## config.mk

```make
export PLATFORM = asap7
export DESIGN_NAME = memory_interface
export DESIGN_NICKNAME = d
export VERILOG_FILES = /design/src/rtl/memory_interface.sv
export SDC_FILE = /design/constraint.sdc
export NUM_CORES = 1
export LEC_CHECK = 0
export ABC_AREA = 1
export BUFFER_PORTS_ARGS = -buffer_cell BUFx3_ASAP7_75t_R
export CAP_MARGIN = 40
export CELL_PAD_IN_SITES_DETAIL_PLACEMENT = 0
export CELL_PAD_IN_SITES_GLOBAL_PLACEMENT = 1
export CORE_AREA = 1 1 15.2 15.4
export CORNER = BC
export DETAILED_ROUTE_END_ITERATION = 8
export DIE_AREA = 0 0 16.2 16.4
export PLACE_DENSITY = 0.88
export SYNTH_ARGS = -nofsm -noshare
export SYNTH_HDL_FRONTEND = slang
export SYNTH_SLANG_ARGS = --single-unit
```

## constraint.sdc

```tcl
# times in ps, capacitances in fF
create_clock -name Clock -period 160 [get_ports Clock]
set_input_delay 8 -clock Clock [delete_from_list [all_inputs] [get_ports Clock]]
set_output_delay 8 -clock Clock [all_outputs]
set_load 0.5 [all_outputs]
```

## src/rtl/memory_interface.sv

```systemverilog
`default_nettype none
//============================================================================
// memory_interface: MAR/MDR owner turning level-held sequencer strobes into
// single-cycle RAM commands and timing out the RAM latency.   Revision 1.0
//============================================================================
module memory_interface #(
    parameter int ADDR_WIDTH    = 9,
    parameter int DATA_WIDTH    = 32,
    parameter int READ_LATENCY  = 1,
    parameter int WRITE_LATENCY = 1
) (
    input  logic                  Clock,
    input  logic                  Reset,
    input  logic [DATA_WIDTH-1:0] BusMuxOut,
    input  logic                  MAR_enable,
    input  logic                  MDR_enable,
    input  logic                  MDR_read,
    input  logic                  RAM_write,
    input  logic [DATA_WIDTH-1:0] Mem_dout,
    output logic [DATA_WIDTH-1:0] MDR_out,
    output logic [ADDR_WIDTH-1:0] Mem_addr,
    output logic [DATA_WIDTH-1:0] Mem_din,
    output logic                  Mem_rd,
    output logic                  Mem_wr,
    output logic                  Busy,
    output logic                  Done,
    output logic                  Protocol_err
);

    localparam logic [3:0] RD_LAT = 4'(READ_LATENCY);
    localparam logic [3:0] WR_LAT = 4'(WRITE_LATENCY);

    typedef enum logic [1:0] {
        IDLE       = 2'd0,
        READ_WAIT  = 2'd1,
        WRITE_WAIT = 2'd2
    } state_t;

    state_t                  state;
    logic [ADDR_WIDTH-1:0]   mar;
    logic [DATA_WIDTH-1:0]   mdr;
    logic [3:0]              cnt;
    logic                    rd_q;
    logic                    wr_q;
    logic                    rd_lvl;
    logic                    rd_edge;
    logic                    wr_edge;
    logic                    bus_load;

    assign rd_lvl   = MDR_enable & MDR_read;
    assign rd_edge  = rd_lvl & ~rd_q;
    assign wr_edge  = RAM_write & ~wr_q;
    assign bus_load = MDR_enable & ~MDR_read;
    assign MDR_out  = mdr;

    generate
        if (DATA_WIDTH > ADDR_WIDTH) begin : g_unused_bus
            logic unused_bus_hi;
            assign unused_bus_hi = ^BusMuxOut[DATA_WIDTH-1:ADDR_WIDTH];
        end
    endgenerate

    always_ff @(posedge Clock or negedge Reset) begin
        if (!Reset) begin
            state        <= IDLE;
            mar          <= '0;
            mdr          <= '0;
            cnt          <= 4'd0;
            rd_q         <= 1'b0;
            wr_q         <= 1'b0;
            Mem_addr     <= '0;
            Mem_din      <= '0;
            Mem_rd       <= 1'b0;
            Mem_wr       <= 1'b0;
            Busy         <= 1'b0;
            Done         <= 1'b0;
            Protocol_err <= 1'b0;
        end else begin
            rd_q   <= rd_lvl;
            wr_q   <= RAM_write;
            Mem_rd <= 1'b0;
            Mem_wr <= 1'b0;
            Done   <= 1'b0;

            // Mem_addr is latched at issue, so MAR may be reloaded mid-access
            if (MAR_enable) begin
                mar <= BusMuxOut[ADDR_WIDTH-1:0];
            end

            case (state)
                IDLE: begin
                    if (bus_load) begin
                        mdr <= BusMuxOut;
                    end
                    if (rd_edge) begin
                        state    <= READ_WAIT;
                        Mem_addr <= mar;
                        Mem_rd   <= 1'b1;
                        cnt      <= RD_LAT;
                        Busy     <= 1'b1;
                        if (wr_edge) begin
                            Protocol_err <= 1'b1;
                        end
                    end else if (wr_edge) begin
                        state    <= WRITE_WAIT;
                        Mem_addr <= mar;
                        Mem_din  <= mdr;
                        Mem_wr   <= 1'b1;
                        cnt      <= WR_LAT;
                        Busy     <= 1'b1;
                    end
                end
                READ_WAIT, WRITE_WAIT: begin
                    if (rd_edge | wr_edge | bus_load) begin
                        Protocol_err <= 1'b1;
                    end
                    cnt <= cnt - 4'd1;
                    if (cnt == 4'd1) begin
                        state <= IDLE;
                        Busy  <= 1'b0;
                        Done  <= 1'b1;
                        if (state == READ_WAIT) begin
                            mdr <= Mem_dout;
                        end
                    end
                end
                default: begin
                    state <= IDLE;
                end
            endcase
        end
    end

endmodule
`default_nettype wire

```

==> summary by stage, run 1 <==
Run status
The run finished, with violations left. The final reports fail on setup timing.

Floorplan
The floorplan step set the die width to 16.2 microns. The initialized floorplan defines 53 standard-cell rows. The region available for standard cell placement spans 202 sq um. The die height is 16.4 microns.

The initial standard-cell utilization of the core is 37.2%. 148 I/O pins were placed. The floorplan step defined a die boundary enclosing 266 sq um.

Finish
The non-filler instance count after layout is 1,095. The final-stage net count is 1,055. The post-route cell area is 113 sq um. The post-route netlist has 41.4% of its cells at a drive strength greater than 1. The final antenna diode count is 0. The area growth from synthesis to layout is 49.9%. The post-route core utilization is 55.8%.

Power
In this run, flip-flops and latches consume 28.5% of the power. The logic gate share of total power is 60.1%. The clock power share is 11.4%. VDD sags by at most 0.0140 V. Total power for the finished layout comes to 5.26 mW. The analysis attributes to cell leakage a power of 62.6 nW. Cell internal power was estimated by the tool at 3.04 mW. Power spread over the standard cell area amounts to 46,600 nW/um^2. Of the total power, the share spent switching nets is 42.2%. In this run the power spent charging and discharging nets is 2.22 mW.

Placement
In this run the tool buffered the top-level ports with 147 buffer cells. The cell count after placement is 912. The area after detailed placement is 96.2 sq um. The post-detailed-placement half-perimeter wirelength is 1.22 mm. Timing analysis after detailed placement gives a worst setup slack of -15.5 ps. The congestion estimate from routability-driven global placement came to 0.556.

Drt
Dividing the detail-routed wire length by the instance count gives 1.73 microns. The total number of vias is 6,030. The number of design-rule violations left by the first detailed-router iteration is 71. The M4 layer wire length in the routed design is 211 microns. Once detail routing completed, the nets flagged for antenna violations numbered 0.

Detailed routing placed a total of 946 microns of wire on M3. The number of vias per cell after detailed routing is 5.51. The first detailed-routing pass ran for 4 iterations.

The detailed-routing wirelength on M2 is 670 microns. The residual DRC count is 0. The total routed wirelength is 1.89 mm.

Min path
The path type of the worst min-delay path is input pin to flop. The worst hold path terminates at wr_q. The startpoint identified for the worst hold timing path is RAM_write. The number of cells on the worst hold path is 5.

Setup path
Of all nets on the critical path, the largest fanout is 10. The arrival time of data at the critical path endpoint is 213 ps. The capturing element type of the critical path is a flop. The reg-to-reg setup timing slack is -19 ps. STA classifies the critical path startpoint as a flop. The number of cells on the worst reg-to-reg path is 7. The critical path is of the flop to flop type.

The destination of the worst register-to-register timing path is Mem_din[5]. The data required time at the worst endpoint is 195 ps. The startpoint of the worst-slack reg-to-reg timing path is state[0].

STA
The time the worst path needs with I/O delays and setup is 179 ps. The final count of hold timing violations is 0. Summed over all failing endpoints, the final setup total negative slack is -957 ps. The total count of max-transition violations in the final report is 0. The tightest slew margin relative to the limit is 62.4%. The final worst hold slack is 3.86 ps. For the final database, setup skew stands at 3.36 ps.

The highest achievable clock rate is 5600 MHz. Setup repair after global routing could not meet its margin everywhere. The worst setup margin is -18.5 ps. The actual slew at the worst max-slew pin is 120 ps. After layout, the worst path uses 112% of the clock period. The number of setup violations in the final report is 76.

Clocking
For the worst-skew pair, the clock arrives at the later sink with an insertion delay of 49 ps. The total clock buffers created by CTS is 9. The clock-pin slew on the worst setup and hold paths is 20 ps.

The number of sinks driven by the clock tree is 95. The longest clock path from root to sink contains 2 buffers. TritonCTS built the clock tree. The buffer cell driving the clock tree root is BUFx4_ASAP7_75t_R. CTS built an H-tree with a depth of 3.

GRT
The pin count of the biggest net entering global routing is 38. The residual overflow from global routing is 0. The first global-routing pass estimated 2.88 mm of wire. Global routing consumed, over all layers together, 8.53% of the routing resources. The via count of the first global-routing pass is 5,903.

Logic synthesis
The yosys synthesis warning count is 1. The cell count after synthesis is 560. Sequential elements use 47.8% of the synthesized area.

The netlist uses 22 different library cells. Averaged over all synthesized cells, the footprint is 0.134 sq um. The summed instance area of the synthesized netlist is 75.3 sq um. The flip-flop and latch count after synthesis is 95.

Run
The max-cap check violation count is 0.
==> power groups by stage <==
stage / sequential, mW / combinational (mW) / clock [mW]
2_1_floorplan: 1.52 / 2.03 / 0
3_3_place_gp: 1.53 / 2.84 / 0
3_5_place_dp: 1.54 / 2.85 / 0
4_1_cts: 1.50 / 3.05 / 0.605
5_1_grt: 1.52 / 3.32 / 0.631
6_report: 1.50 / 3.16 / 0.597
==> how the worst max path moves through the flow <==
| stage | start | slack [ps] | end | cells after the start |
|---|---|---|---|---|
| after floorplan | state[0] | -10 | MDR_out[24] | 7 |
| after global placement | state[1] | -13 | MDR_out[23] | 7 |
| after detailed placement | state[1] | -16 | MDR_out[23] | 7 |
| after CTS | state[0] | -14 | MDR_out[23] | 7 |
| after global routing | state[0] | -22 | Mem_din[9] | 8 |
| final | state[0] | -19 | Mem_din[5] | 7 |
==> critical path: stages (launching register included) <==
cell	delay, ps
DFFASRHQNx1_ASAP7_75t_R	45
BUFx3_ASAP7_75t_R	20
NAND2x2_ASAP7_75t_R	11
INVx3_ASAP7_75t_R	8
NAND2x2_ASAP7_75t_R	14
NOR2x2_ASAP7_75t_R	22
BUFx12f_ASAP7_75t_R	22
OAI21x1_ASAP7_75t_R	12
==> cell families after synthesis <==
kind of cell,Yosys count,share of synthesized area (%)
simple gates,290,34.6
buf+inv,116,8.93
flops,95,47.8
compound gates,56,8.19
xor+xnor,2,0.426
other cells,1,0.0581
==> metal layers <==
layer | GRT usage, % | share of wire (%)
M7 | 0 | 0
M6 | 0 | 0
M5 | 2.64 | 3.2
M4 | 2.95 | 11
M3 | 17.8 | 50
M2 | 18.2 | 35
==> placed cells by master (no fill, tap or decap), types with 5 or more instances in the layout <==
master / netlist / routed
AOI21x1_ASAP7_75t_R: 5 / 5
NOR2x1_ASAP7_75t_R: 28 / 28
BUFx3_ASAP7_75t_R: 6 / 167
AO21x1_ASAP7_75t_R: 12 / 12
DFFASRHQNx1_ASAP7_75t_R: 95 / 95
AND2x2_ASAP7_75t_R: 13 / 12
NAND2x1_ASAP7_75t_R: 228 / 206
INVx1_ASAP7_75t_R: 90 / 89
BUFx4_ASAP7_75t_R: 0 / 9
AND3x1_ASAP7_75t_R: 10 / 10
TIEHIx1_ASAP7_75t_R: 1 / 95
NAND2x2_ASAP7_75t_R: 8 / 30
BUFx6f_ASAP7_75t_R: 6 / 18
OAI21x1_ASAP7_75t_R: 38 / 38
BUFx2_ASAP7_75t_R: 8 / 153
==> synthesized netlist by cell type <==
library cell / n / share of area [%]
NAND3x1_ASAP7_75t_R: 2 / 0.43
BUFx6f_ASAP7_75t_R: 6 / 1.2
AND2x2_ASAP7_75t_R: 13 / 1.5
NOR2x1_ASAP7_75t_R: 28 / 3.3
OA21x2_ASAP7_75t_R: 1 / 0.14
AOI21x1_ASAP7_75t_R: 5 / 0.77
OAI21x1_ASAP7_75t_R: 38 / 5.9
DFFASRHQNx1_ASAP7_75t_R: 95 / 48
BUFx4f_ASAP7_75t_R: 4 / 0.62
BUFx3_ASAP7_75t_R: 6 / 0.70
XNOR2x2_ASAP7_75t_R: 1 / 0.21
NOR2x2_ASAP7_75t_R: 1 / 0.19
AO21x1_ASAP7_75t_R: 12 / 1.4
NAND2x1_ASAP7_75t_R: 228 / 26
XOR2x2_ASAP7_75t_R: 1 / 0.21
INVx3_ASAP7_75t_R: 1 / 0.097
BUFx2_ASAP7_75t_R: 8 / 0.77
BUFx12f_ASAP7_75t_R: 1 / 0.35
NAND2x2_ASAP7_75t_R: 8 / 1.5
AND3x1_ASAP7_75t_R: 10 / 1.2
INVx1_ASAP7_75t_R: 90 / 5.2
TIEHIx1_ASAP7_75t_R: 1 / 0.058
==> registers in the layout, summed over array words and instances, names as in the netlist, 2 cells and up <==
| signal | cells |
|---|---|
| cnt | 4 |
| MDR_out | 32 |
| mar | 9 |
| state | 2 |
| Mem_addr | 9 |
| Mem_din | 32 |
==> what timing repair did <==
action / 4_1_cts / 5_1_grt
endpoints found under the hold margin: 77 / 0
resized for setup: 13 / 40
setup endpoints to repair: 77 / 78
cloned: 4 / 7
hold buffers: 152 / 0
setup buffers: 3 / 4
pin swaps: 2 / 4
==> final cells by class <==
cell class | count | area, sq um
tap | 106 | 3.09
fill | 1061 | 89.6
timing repair buffer | 344 | 29.7
clock inverter | 1 | 0.0875
sequential | 95 | 36.0
tie | 95 | 4.16
inverter | 91 | 4.02
multi-input combinational | 349 | 34.0
clock buffer | 14 | 1.87
Power figures use the tool's default switching activity.
==> inputs of run 2 (changes only) <==
- ABC_AREA: 1 -> default
- CORE_AREA: 1 1 15.2 15.4 -> 1 1 14.5 14.7
- DIE_AREA: 0 0 16.2 16.4 -> 0 0 15.5 15.7
- clock period: 160 -> 152 ps (I/O delays scaled with it)
==> summary by stage, run 2 <==
Clocking
After clock tree synthesis, the clock-pin slew on the worst setup and hold paths is 19 ps. TritonCTS built the clock tree. The maximum clock path buffer count is 2.

The buffer cell driving the clock tree root is BUFx4_ASAP7_75t_R. The number of sinks driven by the clock tree is 95. The latest clock arrival within the worst-skew pair is 49 ps. Buffers inserted during clock tree synthesis total 9. The maximum level of the CTS H-tree is 3.

Setup path
The arrival time of data at the critical path endpoint is 213 ps. The capturing element type of the critical path is a flop. The highest net fanout along the worst path is 7. The worst setup path is launched from a flop.

The data required time at the worst endpoint is 186 ps. The critical path class is flop to flop.

Finish
The count of cells in the finished layout, fillers not included, comes to 980. The number of filler instances in the final layout is 916. From synthesis to final layout, the design area changed by 53.6%. The most frequent standard cell in the layout excluding fill and tap cells is BUFx3_ASAP7_75t_R. 0 antenna diodes ended up in the layout. Leaving out fill and tap cells, the most frequent cells in the layout are BUFx3_ASAP7_75t_R, BUFx2_ASAP7_75t_R, DFFASRHQNx1_ASAP7_75t_R, TIEHIx1_ASAP7_75t_R, INVx1_ASAP7_75t_R. Of the cells placed in the final design, the portion with a size suffix greater than 1 is 54.7%.

The final-stage net count is 946.

Run
The max-cap check violation count is 0.

Floorplan
The die outline width is 15.5 microns. The die height is 15.7 microns. The standard-cell row count is 50. The number of top-level pins is 148. The initial standard-cell utilization of the core is 37.3%. The die covers 243 sq um. In this run the standard cell core region covers 182 sq um.

Placement
Routability-driven placement finished with a final weighted congestion of 0.589. The cell count after placement is 818. The setup slack at placement is -26.0 ps. Input and output buffers added on the ports amount to 147. The post-detailed-placement half-perimeter wirelength is 1.26 mm.

STA
The final count of hold timing violations came to 0. The highest achievable clock rate is 5600 MHz. Setup violations remaining at the end of the flow were counted as 82. Setup repair after global routing could not meet its margin everywhere. The final worst hold slack is 6.15 ps. After layout, the minimum clock period comes to 179 ps. The total count of max-transition violations in the final report is 0. The worst setup margin is -26.7 ps.

The post-route clock skew is 3.61 ps. For the pin with the worst max-slew slack, the measured transition is 56.5 ps. Setup total negative slack on the finished layout was measured at -1717 ps.

The tightest slew margin relative to the limit is 82.3%. The final clock period utilization by the worst path is 118%.

Logic synthesis
The area fraction of the dominant cell type after synthesis is 53.2%. The most repeated cell in the gate-level netlist after synthesis is DFFASRHQNx1_ASAP7_75t_R. The mapped netlist covers 67.7 sq um. The commonest cells after synthesis are DFFASRHQNx1_ASAP7_75t_R, INVx1_ASAP7_75t_R, AO21x1_ASAP7_75t_R. The async set-reset flop share out of synthesis is 100%. The main combinational cell family by area after synthesis is compound AO/OA/AOI/OAI gates. The cell type with the highest aggregate area in the netlist is DFFASRHQNx1_ASAP7_75t_R. After synthesis, flip-flops and latches occupy 53.2% of the total area. In this run, synthesis produced a sequential element count of 95.

The post-synthesis area per instance is 0.144 sq um. The cell count after synthesis came out at 471. For this run, the number of Yosys warnings is 1. The compound-gate portion of the synthesized area is 22.1%. The area share of xor/xnor cells in the synthesized design is 0.474%. After synthesis, the cell types taking the most area are DFFASRHQNx1_ASAP7_75t_R, OA21x2_ASAP7_75t_R, AO21x1_ASAP7_75t_R. The distinct cell type count of the synthesized netlist is 30. The post-synthesis adder-cell area fraction is 0%. The simple-gate portion of the synthesized area is 14.6%. The primary flip-flop cell chosen by synthesis mapping is DFFASRHQNx1_ASAP7_75t_R.

Drt
The number of nets with antenna violations after routing is 0. The total routed wirelength is 1.88 mm. The final routed wire length divided by cell count is 1.92 microns.

After detailed routing, the number of vias per cell comes to 6.11. The total number of vias is 5,988. The number of design-rule violations left by the first detailed-router iteration is 114. For this run, design rule violations remaining after detail routing come to 0. For this run, the detailed router's first-pass iteration total came to 2.

GRT
Entering global routing, the biggest net connects 31 pins. The layer with the highest usage after global routing is M2. The via count of the first global-routing pass is 5,801. Summed over all layers, the global routing overflow is 0. The M3 layer usage reported by global route is 19.1%. For this run, global-route usage on M2 was measured as 20.2%. The M4 track demand over resource in global routing is 2.81%. The first-pass GRT wire length is 2.89 mm. The overall fraction of global-route tracks in use is 9.21%.

Run status
The checks that failed: setup timing. The run finished, with violations left.

Power
For this design the ratio of total power to cell area is 57,000 nW/um^2. The leakage power figure is 59.0 nW. The peak supply drop is 0.0114 V.

Min path
The path type of the worst min-delay path is input pin to flop.
run 2: cells by family after synthesis:
kind of cell / count (synthesis)
other: 1
AO/OA/AOI/OAI: 157
AND/OR/NAND/NOR: 102
buffers and inverters: 114
flip-flops: 95
XOR/XNOR: 2
run 2: critical path, stage by stage (launching register included):
cell	delay, ps
DFFASRHQNx1_ASAP7_75t_R	49
BUFx6f_ASAP7_75t_R	19
XNOR2x2_ASAP7_75t_R	29
BUFx6f_ASAP7_75t_R	18
AND2x4_ASAP7_75t_R	16
AO21x1_ASAP7_75t_R	13
OA21x2_ASAP7_75t_R	16
run 2: per-layer routing:
layer / wire (microns) / share of wire (%)
M5: 65 / 3.5
M4: 188 / 10
M6: 0 / 0
M2: 679 / 36
M7: 0 / 0
M3: 946 / 50
run 2: path summary, 6_finish.rpt:
check | start | to | cells after the start | slack [ps]
setup / recovery | state[1] | MDR_out[20] | 6 | -27
hold / removal | BusMuxOut[5] | mar[5] | 5 | 6
setup reg to reg | state[1] | MDR_out[20] | 6 | -27
hold reg to reg | Busy | Busy | 1 | 38
max in group asynchronous | Reset | Mem_addr[7] | 6 | 85
min in group asynchronous | Reset | Mem_din[19] | 5 | 9
run 2: what timing repair did:
action	4_1_cts	5_1_grt
pin swaps	10	12
gates cloned	6	3
resized for setup	22	19
hold buffers	128	0
hold endpoints to repair	140	0
setup endpoints to repair	80	81
setup buffers	5	5
run 2: area by class of cell:
| cell class | count | area (sq um) | share of cell area, % |
|---|---|---|---|
| tap | 100 | 2.92 | 2.80 |
| clock inverter | 2 | 0.160 | 0.154 |
| sequential | 95 | 36.0 | 34.6 |
| clock buffer | 13 | 1.62 | 1.56 |
| inverter | 83 | 3.66 | 3.52 |
| timing repair buffer | 328 | 28.4 | 27.3 |
| tie | 95 | 4.16 | 3.99 |
| multi-input combinational | 264 | 27.1 | 26.1 |
run 2: through the flow:
| stage | instance area, sq um | total power, mW | utilization (%) |
|---|---|---|---|
| finish | 104 | 5.93 | 57.3 |
| global route | 104 | 6.12 | 57.3 |
| CTS | 102 | 5.78 | 56.3 |
| detailed placement | 89.6 | 5.02 | 49.4 |
| global placement | 89.6 | 4.98 | 49.4 |
| floorplan | 72.8 | 4.01 | - |
run 2: power breakdown:
| group | total (mW) | switching (mW) | internal [mW] |
|---|---|---|---|
| clock | 0.570 | 0.303 | 0.267 |
| sequential | 1.69 | 0.142 | 1.55 |
| combinational | 3.67 | 1.50 | 2.17 |
| total | 5.93 | 1.95 | 3.98 |
==> inputs of run 3 (changes only) <==
==> constraint.sdc (replaced) <==
# times in ps, capacitances in fF
create_clock -name Clock -period 152 [get_ports Clock]
set_input_delay 15.2 -clock Clock [delete_from_list [all_inputs] [get_ports Clock]]
set_output_delay 15.2 -clock Clock [all_outputs]
set_load 0.5 [all_outputs]
==> summary by stage, run 3 (synthesis gave the netlist of run 2 again) <==
Finish
Once layout is complete, the cells apart from fillers number 923. The most frequent standard cell in the layout excluding fill and tap cells is BUFx3_ASAP7_75t_R. The finished cells cover 99.2 sq um. The layout overhead on the synthesized area is 46.4%. The library cells used most frequently in the layout, excluding fill and tap cells, are BUFx3_ASAP7_75t_R, DFFASRHQNx1_ASAP7_75t_R, TIEHIx1_ASAP7_75t_R. The final-stage net count is 888.

The multi-input combinational cells in the finished layout cover a total of 26.5 sq um. The total area of sequential cells is 36.0 sq um. The final antenna diode count is 0. The layout has 902 filler cells. Of the cells placed in the final design, the portion with a size suffix greater than 1 is 51.5%.

Clocking
The number of sinks driven by the clock tree is 95. TritonCTS built the clock tree. The maximum level of the CTS H-tree is 3. Clock tree synthesis inserted a total of 9 buffers. The buffer cell driving the clock tree root is BUFx4_ASAP7_75t_R. Clock latency on the worst-skew pair, taken at its later pin, is 49 ps.

The maximum clock path buffer count is 2. The clock-pin slew on the worst setup and hold paths is 21 ps.

STA
The worst path uses 116% of the clock period. For this run, the top clock speed supported by timing is 5650 MHz. Clock skew on the completed layout was measured at 3.67 ps. The tightest slew margin relative to the limit is 82.4%. The actual slew at the worst max-slew pin is 56.2 ps. Setup repair after global routing could not meet its margin everywhere. Setup violations remaining at the end of the flow were counted as 82. The final count of hold timing violations is 0. The time the worst path needs with I/O delays and setup is 177 ps. The total count of max-transition violations in the final report is 0. Summed over all failing endpoints, the final setup total negative slack is -1693 ps. The worst setup margin is -24.9 ps.

Setup path
The data required time at the worst endpoint is 188 ps. The critical path is of the flop to flop type. The arrival time of data at the critical path endpoint is 213 ps. The worst setup path is launched from a flop.

The worst setup path is captured at a flop. On the worst path, the slowest cell contributes a delay of 48 ps. The critical path goes through BUFx3 -> INVx2 -> AND5x2 -> BUFx6f -> OR3x1 -> OA21x2. On the critical path, the stage with the largest delay is an instance of DFFASRHQNx1_ASAP7_75t_R. The worst register-to-register path has a depth of 6. Along the worst path, the maximum fanout reaches 7.

Run status
The flow ran to the end, but the final reports show violations. The checks that failed: setup timing.

Drt
For this block, the routed nets add up to 1.77 mm of wire. The total number of vias is 5,703. The first detailed-routing pass took 4 iterations.

The number of design-rule violations left by the first detailed-router iteration is 125. The number of nets with antenna violations after routing is 0. Dividing the detail-routed via count by the number of cells gives 6.18. Dividing the detail-routed wire length by the instance count gives 1.92 microns. In the routed design, unresolved DRC markers number 0.

Floorplan
The die outline width is 15.5 microns. The die height is 15.7 microns. 148 I/O pins were placed. The initial standard-cell utilization of the core is 37.3%.

The full die area is 243 sq um. The floorplan has 50 rows. After floorplanning, the core was sized to cover 182 sq um.

Placement
The post-detailed-placement half-perimeter wirelength is 1.25 mm. The cell count after placement is 818. The area after detailed placement is 89.6 sq um. Routability-driven placement finished with a final weighted congestion of 0.587. Buffers placed on the I/O ports in this run total 147.

The setup slack at placement is -26.9 ps.

Power
Cell internal power was estimated by the tool at 3.88 mW. The worst-case IR drop observed on VDD is 0.0117 V. Summed over all nets, the switching power comes to 1.91 mW. In this run, the clock network consumes 9.3% of the power. In this run the static leakage power is 55.4 nW. The switching share of power is 32.9%. The power density over cell area is 58,400 nW/um^2. Sequential cells burn 29.2% of the power. The logic gate share of total power is 61.5%. The completed layout was analyzed and its total power is 5.79 mW.

GRT
The first-pass GRT wire length is 2.79 mm. The residual overflow from global routing is 0. Entering global routing, the biggest net connects 30 pins. The overall fraction of global-route tracks in use is 8.97%.

The via count of the first global-routing pass is 5,469.

Min path
The path type of the worst min-delay path is input pin to flop. The number of cells on the worst hold path is 4.

Run
Max-cap violations in this run came to 0.
## run 3: cell types whose count changed in the layout (fill, tap and decap cells not counted), moves of 2 or more
cell,before,now
BUFx6f_ASAP7_75t_R,26,28
BUFx8_ASAP7_75t_R,4,2
AND2x4_ASAP7_75t_R,13,2
BUFx3_ASAP7_75t_R,173,171
AND2x2_ASAP7_75t_R,23,34
BUFx2_ASAP7_75t_R,128,73
## run 3: per-layer routing
layer	wire (microns)	global-route usage [%]	vias up
M1	-	-	2110
M2	681	20.4	3114
M3	854	18.0	401
M4	163	2.42	78
M5	69	2.96	0
M6	0	0	0
M7	0	0	-
## run 3: stage by stage
stage	hold WS [ps]	utilization [%]
2_1_floorplan	-1.70	-
3_3_place_gp	17.4	49.4
3_5_place_dp	17.4	49.4
4_1_cts	0.215	54.6
5_1_grt	0.144	54.6
6_report	2.79	54.6
## run 3: power groups by stage
stage	logic [mW]	registers, mW	clock network (mW)
floorplan	2.30	1.72	0
global placement	3.25	1.72	0
detailed placement	3.29	1.73	0
CTS	3.55	1.69	0.548
global route	3.71	1.71	0.571
finish	3.56	1.69	0.541
## run 3: what timing repair did
| action | CTS | global route |
|---|---|---|
| endpoints found under the hold margin | 74 | 0 |
| setup buffers | 8 | 1 |
| hold buffers | 70 | 0 |
| pin swaps | 30 | 11 |
| setup endpoints to repair | 81 | 82 |
| gates resized for setup | 34 | 1 |
| cloned | 10 | 0 |
## run 3: worst paths after layout
| path | startpoint | endpoint | slack, ps |
|---|---|---|---|
| setup / recovery | state[0] | MDR_out[28] | -25 |
| hold / removal | BusMuxOut[29] | MDR_out[29] | 3 |
| setup reg to reg | state[0] | MDR_out[28] | -25 |
| hold reg to reg | Busy | Busy | 39 |
| max in group asynchronous | Reset | cnt[0] | 123 |
| min in group asynchronous | Reset | MDR_out[20] | 4 |
## run 3: worst max-delay path, delay by kind of cell, from the launching register on
kind	cells	cell delay [ps]
compound gates	1	15
simple gates	2	50
buf+inv	3	47
flops	1	48
## run 3: area by class of cell
type | instances | area share (%)
clock inverter | 2 | 0.176
clock buffer | 14 | 1.50
multi-input combinational | 264 | 26.7
sequential | 95 | 36.3
tap | 100 | 2.94
timing repair buffer | 270 | 24.5
inverter | 83 | 3.68
tie | 95 | 4.19
